--- src/rtl/cm0_core_smul_seq_if.sv ---
// Handshake and data bundle between the core issue logic and the small-multiplier
// sequencer. The bit-select mux index (imm_o) and its returned bit (sel_i) travel
// here as well, so the sequencer sees one bus for everything except clock and reset.
interface cm0_core_smul_seq_if;
    logic        start_i;
    logic        kill_i;
    logic [31:0] opb_i;
    logic        sel_i;
    logic [4:0]  imm_o;
    logic        busy_o;
    logic        done_o;
    logic [31:0] res_o;

    // Issue logic / mux side
    modport master (
        output start_i, kill_i, opb_i, sel_i,
        input  imm_o, busy_o, done_o, res_o
    );

    // Sequencer side
    modport slave (
        input  start_i, kill_i, opb_i, sel_i,
        output imm_o, busy_o, done_o, res_o
    );
endinterface

--- src/rtl/cm0_core_smul_seq.sv ---
// Iterative MSB-first shift-and-add sequencer for the small-multiplier MULS path.
// Each RUN cycle it selects one multiplier bit through the external 32:1 mux
// (imm 1..31 -> bits 31..1, imm 0 -> bit 0) and folds it into the accumulator.
// 33 cycles from accepted start to the done pulse; low 32 bits of the product only.
module cm0_core_smul_seq #(
    parameter bit SMUL = 1'b1
) (
    input  logic                  clk_i,
    input  logic                  rst_i,
    cm0_core_smul_seq_if.slave    bus
);

    generate
        if (SMUL) begin : g_seq
            typedef enum logic [1:0] {
                ST_IDLE = 2'd0,
                ST_RUN  = 2'd1,
                ST_DONE = 2'd2
            } state_t;

            state_t      r_state;
            state_t      w_state_nxt;
            logic [4:0]  r_cnt;
            logic [31:0] r_acc;
            logic [31:0] r_opb_q;
            logic [31:0] r_res_q;
            logic        w_accept;
            logic [31:0] w_acc_nxt;

            // A new operation may start only from IDLE or DONE; kill always wins.
            assign w_accept  = bus.start_i && !bus.kill_i &&
                               ((r_state == ST_IDLE) || (r_state == ST_DONE));
            // Shift-and-add step; the sum deliberately wraps modulo 2^32.
            assign w_acc_nxt = (r_acc << 1) + (bus.sel_i ? r_opb_q : 32'd0);

            // State register.
            always_ff @(posedge clk_i) begin
                // NOTE: sequential state uses non-blocking assignments so every
                // register samples pre-edge values regardless of block ordering.
                if (rst_i) r_state <= ST_IDLE;
                else       r_state <= w_state_nxt;
            end

            // Next-state decode.
            always_comb begin
                // NOTE: default assigned first so no path leaves the output
                // unassigned, which would otherwise infer a latch.
                w_state_nxt = r_state;
                if (bus.kill_i) begin
                    w_state_nxt = ST_IDLE;
                end else begin
                    case (r_state)
                        ST_IDLE: if (w_accept) w_state_nxt = ST_RUN;
                        ST_RUN:  if (r_cnt == 5'd0) w_state_nxt = ST_DONE;
                        ST_DONE: w_state_nxt = w_accept ? ST_RUN : ST_IDLE;
                        default: w_state_nxt = ST_IDLE;
                    endcase
                end
            end

            // Datapath: operand capture, accumulate, step count, result latch.
            always_ff @(posedge clk_i) begin
                if (rst_i) begin
                    r_cnt   <= 5'd0;
                    r_acc   <= 32'd0;
                    r_opb_q <= 32'd0;
                    r_res_q <= 32'd0;
                end else if (bus.kill_i) begin
                    // Abort: scratch state cleared, last good result kept.
                    r_cnt <= 5'd0;
                    r_acc <= 32'd0;
                end else if (w_accept) begin
                    r_opb_q <= bus.opb_i;
                    r_acc   <= 32'd0;
                    r_cnt   <= 5'd1;
                end else if (r_state == ST_RUN) begin
                    r_acc <= w_acc_nxt;
                    r_cnt <= r_cnt + 5'd1;
                    // cnt==0 is the bit-0 step, the last one of the product.
                    if (r_cnt == 5'd0) r_res_q <= w_acc_nxt;
                end
            end

            // Outputs decode registered state only.
            always_comb begin
                bus.imm_o  = (r_state == ST_RUN) ? r_cnt : 5'd0;
                bus.busy_o = (r_state == ST_RUN);
                bus.done_o = (r_state == ST_DONE);
                bus.res_o  = r_res_q;
            end
        end else begin : g_tieoff
            // Fast-multiplier build: sequencer absent, outputs constant.
            assign bus.imm_o  = 5'd0;
            assign bus.busy_o = 1'b0;
            assign bus.done_o = 1'b0;
            assign bus.res_o  = 32'd0;
        end
    endgenerate

endmodule

--- src/flat_wrapper.sv ---
// flat-port wrapper written by rule: the top's interface ports become plain ports
module cm0_core_smul_seq_flat 
#(
    parameter bit SMUL = 1'b1
)
  (clk_i, rst_i, bus_start_i, bus_kill_i, bus_opb_i, bus_sel_i, bus_imm_o, bus_busy_o, bus_done_o, bus_res_o);
  cm0_core_smul_seq_if bus_i ();
  input  logic clk_i;
  input  logic rst_i;
  input wire logic [$bits(bus_i.start_i)-1:0] bus_start_i;
  input wire logic [$bits(bus_i.kill_i)-1:0] bus_kill_i;
  input wire logic [$bits(bus_i.opb_i)-1:0] bus_opb_i;
  input wire logic [$bits(bus_i.sel_i)-1:0] bus_sel_i;
  output wire logic [$bits(bus_i.imm_o)-1:0] bus_imm_o;
  output wire logic [$bits(bus_i.busy_o)-1:0] bus_busy_o;
  output wire logic [$bits(bus_i.done_o)-1:0] bus_done_o;
  output wire logic [$bits(bus_i.res_o)-1:0] bus_res_o;
  assign bus_i.start_i = bus_start_i;
  assign bus_i.kill_i = bus_kill_i;
  assign bus_i.opb_i = bus_opb_i;
  assign bus_i.sel_i = bus_sel_i;
  assign bus_imm_o = bus_i.imm_o;
  assign bus_busy_o = bus_i.busy_o;
  assign bus_done_o = bus_i.done_o;
  assign bus_res_o = bus_i.res_o;
  cm0_core_smul_seq #(.SMUL(SMUL)) u_core (.clk_i(clk_i), .rst_i(rst_i), .bus(bus_i));
endmodule
--- config.mk ---
export PLATFORM = ihp-sg13g2
export DESIGN_NAME = cm0_core_smul_seq_flat
export DESIGN_NICKNAME = d
export VERILOG_FILES = /design/src/rtl/cm0_core_smul_seq_if.sv /design/src/rtl/cm0_core_smul_seq.sv /design/src/flat_wrapper.sv
export SDC_FILE = /design/constraint.sdc
export NUM_CORES = 1
export LEC_CHECK = 0
export ABC_CLOCK_PERIOD_IN_PS = 6900
export BUFFER_PORTS_ARGS = -buffer_cell sg13g2_buf_2
export CORE_MARGIN = 18
export CORE_UTILIZATION = 50
export CTS_CLUSTER_SIZE = 7
export DETAILED_ROUTE_END_ITERATION = 8
export GPL_ROUTABILITY_DRIVEN = 0
export PLACE_DENSITY = 0.7
export SYNTH_ARGS = -nofsm -noshare
export SYNTH_HDL_FRONTEND = slang
export SYNTH_SLANG_ARGS = --single-unit
--- constraint.sdc ---
create_clock -name clk_i -period 6.9 [get_ports clk_i]
set_clock_uncertainty 0.1 [all_clocks]
set_input_delay 1.38 -clock clk_i [delete_from_list [all_inputs] [get_ports clk_i]]
set_output_delay 1.38 -clock clk_i [all_outputs]
set_load 0.02 [all_outputs]
==> out/results.txt <==
The layout has 1581 filler cells. The critical-path maximum fanout came out at 8. The tools report the clock insertion delay at the later pin of the skew report as 0.31 ns. The tools report the count of vias placed by the detailed router as 7026. The logs give 0 for the number of failing hold endpoints at the final stage and 26700 microns for the total routed wirelength. For the total of hold buffers inserted after clock tree synthesis, the log shows 0. The startpoint type of the worst setup path is an input port.

The final reports fail on fanout limit. The tightest hold path in the finished design has a slack of 0.198 ns. Placed wire-length estimate: 21000 microns. Internal cell power: 1.20 mW. The number of buffers between clock root and the deepest sink is 2. Entering global routing, the biggest net connects 17 pins. The tools report the initial core utilization as 0.504. The clock-pin transition on the worst setup and hold timing paths is 0.03 ns, and the endpoint arrival time on the critical path is 3.63 ns. For this design, the sink count on the clock tree is 102. The setup fix buffers added after clock tree synthesis was 0; the share of final-layout standard cells stronger than drive strength 1 was 0.0847. Once the clock tree was built, the resizer swapped 0 gates to a different size. For the finished layout, the period the worst path requires is 3.53 ns.

The tool flagged a number of max-cap violations equal to 0. For the pin with the worst max-slew slack, the measured transition is 0.644 ns. The floorplan row count is 43.

The flip-flop and latch count after synthesis was 102. The worst setup path is captured at a flip-flop. After detailed routing, the number of remaining DRC violations is 0. The switching fraction of total power is 0.175, and the number of diodes added for antenna fixing is 0. The first global-routing pass estimated 43100 microns of wire. The final setup violation count was 0; the net count reported at finish was 1222.

For the gate count after technology mapping, the log shows 1005. For this run, the top clock speed supported by timing is 283 MHz. The global router's overall resource usage is 0.0913. The portion of total power attributed to sequential cells is 0.568. The final cycle utilization of the critical path is 0.512. The min-delay analysis places its worst path in the category flip-flop to flip-flop. The cell area that synthesis handed to floorplanning was 0.0134 sq mm.

Setup repair after global routing left no endpoint under its margin. The netlist uses 36 different library cells. The logs give 0.373 for the portion of total power attributed to the clock network and 0 for the remaining global-route overflow. The remaining number of nets flagged by the antenna check after routing came out at 0. The normalized max-slew margin came out at 0.743. The run finished, with violations left. The run gives 6.08 mV as the worst voltage drop across the vdd grid. The tools report the number of antenna violations at the first check in global routing as 0.

The design received a total of 0 well taps at floorplan. Share of power burned in combinational logic: 0.059. For the required time at the worst-slack endpoint, the log shows 6.99 ns. The total clock buffers created by CTS was 17. The logs give 1 for the number of warnings printed during yosys synthesis and 76 for the I/O pin count.

TritonCTS built the clock tree. In this run, the number of DRC markers left after iteration 0 of detailed routing was 391. The wire length per cell is 22.4 microns. The number of max-slew violations in the final report is 0. The floorplan step set the die width to 200 microns.

In the final layout, flip-flops and latches occupy 0.00500 sq mm. The per-cell via count in the routed design was 5.89; the detailed-routing iteration count for the pre-antenna-repair pass was 5. The critical path is of the input port to flip-flop type. The die covers 0.0398 sq mm.

For the maximum level of the CTS H-tree, the log shows 4. For this design the ratio of total power to cell area is 95.4 mW/mm^2. The logs give 4.42 ns for the register-to-register setup slack and 0.0265 sq mm for the core area.

The tools report the reported net switching power as 254 uW. For the via count of the first global-routing pass, the log shows 7018. The total area of multi-input combinational cells was 0.00715 sq mm; the vertical extent of the die was 200 microns.

Summed over all failing endpoints, the final setup total negative slack is 0 ns. The average instance in the mapped netlist occupies 13.3 sq um. The reported leakage power was 751 nW; the max-fanout violation count was 1. The run gives 0.374 as the sequential cell area fraction in the yosys report. The tree is rooted in a sg13g2_buf_8. Relative to the synthesized area, the layout overhead comes to 13.8%.

The count of buffers added on input and output ports is 75.
-- sequential cells by signal, indices dropped and copies added (netlist names) --
name and count:
u_core.g_seq.r_cnt 5, u_core.g_seq.r_opb_q 32, u_core.g_seq.r_state 2, u_core.bus.res_o 32, u_core.g_seq.r_acc 31
-- kinds of logic (layout without fill, tap and decap cells) --
family          count (synthesis)  after routing  share of synthesized area
other cells                     1            102                   0.000543
mux                             4              4                    0.00543
simple gates                  471            471                      0.300
xor+xnor                       54             54                     0.0586
compound gates                233            233                      0.170
buf+inv                       140            227                     0.0916
flops                         102            102                      0.374
-- per-layer routing --
layer | share of wire | wire (microns) | GRT usage
Metal5 | 0 | 0 | 0
Metal2 | 0.55 | 14600 | 0.229
Metal4 | 0.021 | 571 | 0.000669
Metal3 | 0.43 | 11500 | 0.145
-- worst max-delay path: stages --
cell and delay, ns:
sg13g2_buf_2 0.08, sg13g2_buf_1 0.16, sg13g2_buf_1 0.19, sg13g2_buf_1 0.19, sg13g2_buf_1 0.16, sg13g2_buf_1 0.18
sg13g2_o21ai_1 0.08, sg13g2_a22oi_1 0.10, sg13g2_and2_1 0.12, sg13g2_nand4_1 0.11, sg13g2_o21ai_1 0.29, sg13g2_a21oi_1 0.13
sg13g2_a21oi_1 0.17, sg13g2_and4_1 0.21, sg13g2_or3_1 0.08
-- path summary, 6_finish.rpt --
kind | start | to | depth (start not counted)
setup / recovery | bus_sel_i | u_core.bus.res_o[30]$_SDFFE_PP0P_ | 15
hold / removal | u_core.bus.res_o[0]$_SDFFE_PP0P_ | u_core.bus.res_o[0]$_SDFFE_PP0P_ | 2
setup reg to reg | u_core.g_seq.r_opb_q[1]$_SDFFE_PP0P_ | u_core.g_seq.r_acc[23]$_SDFFE_PP0P_ | 10
hold reg to reg | u_core.bus.res_o[0]$_SDFFE_PP0P_ | u_core.bus.res_o[0]$_SDFFE_PP0P_ | 2
-- metrics by stage --
stage                     power [mW]  std cells  utilization  worst slack, ns  cell area [sq um]
final                           1.45       1193        0.574             3.37              15200
after CTS                       1.46       1193        0.574             3.40              15200
after global placement         0.916       1166        0.544             3.20              14400
after detailed placement       0.917       1166        0.544             3.13              14400
after global routing            1.50       1193        0.574             3.16              15200
after floorplan                0.892       1106            -             3.75              14100
-- area by class of cell --
class | instances | area share
multi-input combinational | 762 | 0.470
sequential | 102 | 0.328
tie | 102 | 0.0486
inverter | 34 | 0.0125
clock inverter | 10 | 0.00358
clock buffer | 17 | 0.0492
timing repair buffer | 166 | 0.0881
-- synth_stat cells --
| cell | number | area, sq um |
|---|---|---|
| sg13g2_a21o_1 | 12 | 152 |
| sg13g2_a21oi_1 | 96 | 871 |
| sg13g2_nand2b_1 | 6 | 54.4 |
| sg13g2_nand3_1 | 45 | 408 |
| sg13g2_buf_8 | 12 | 283 |
| sg13g2_buf_2 | 14 | 127 |
| sg13g2_nand4_1 | 16 | 174 |
| sg13g2_nand3b_1 | 9 | 114 |
| sg13g2_inv_4 | 1 | 10.9 |
| sg13g2_or2_2 | 3 | 32.7 |
| sg13g2_or4_1 | 5 | 72.6 |
| sg13g2_nor2b_1 | 24 | 218 |
| sg13g2_dfrbpq_1 | 102 | 5000 |
| sg13g2_or2_1 | 8 | 72.6 |
| sg13g2_inv_1 | 33 | 180 |
| sg13g2_a21oi_2 | 2 | 29.0 |
| sg13g2_or3_2 | 1 | 14.5 |
| sg13g2_nand2_1 | 146 | 1060 |
| sg13g2_nor2_1 | 109 | 791 |
| sg13g2_tiehi | 1 | 7.26 |
| sg13g2_and2_1 | 24 | 218 |
| sg13g2_buf_4 | 6 | 87.1 |
| sg13g2_or3_1 | 5 | 63.5 |
| sg13g2_and4_1 | 3 | 43.5 |
| sg13g2_nor3_2 | 1 | 16.3 |
| sg13g2_xor2_1 | 22 | 319 |
| sg13g2_mux2_1 | 4 | 72.6 |
| sg13g2_xnor2_1 | 32 | 464 |
| sg13g2_and3_1 | 11 | 140 |
| sg13g2_o21ai_1 | 83 | 753 |
| sg13g2_a22oi_1 | 30 | 325 |
| sg13g2_a221oi_1 | 10 | 145 |
| sg13g2_and4_2 | 1 | 16.3 |
| sg13g2_nor4_1 | 9 | 98.0 |
| sg13g2_buf_1 | 74 | 537 |
| sg13g2_nor3_1 | 45 | 408 |
-- power groups by stage --
stage	combinational, mW	clock [mW]	sequential, mW
floorplan	0.0650	0	0.828
global placement	0.0839	0	0.832
detailed placement	0.0849	0	0.832
CTS	0.0853	0.551	0.824
global route	0.0970	0.574	0.825
finish	0.0857	0.541	0.824
-- layout by cell type, fill, tap and decap left out, drive strengths merged, types with 22 or more instances in the layout --
master | synthesis | routed
nor2 | 109 | 109
a22oi | 30 | 30
nor3 | 46 | 46
dfrbpq | 102 | 102
o21ai | 83 | 83
xnor2 | 32 | 32
tiehi | 1 | 102
nor2b | 24 | 24
and2 | 24 | 24
nand2 | 146 | 146
inv | 34 | 44
buf | 106 | 183
xor2 | 22 | 22
a21oi | 98 | 98
nand3 | 45 | 45
No activity file was read; power rests on OpenSTA's default activity.
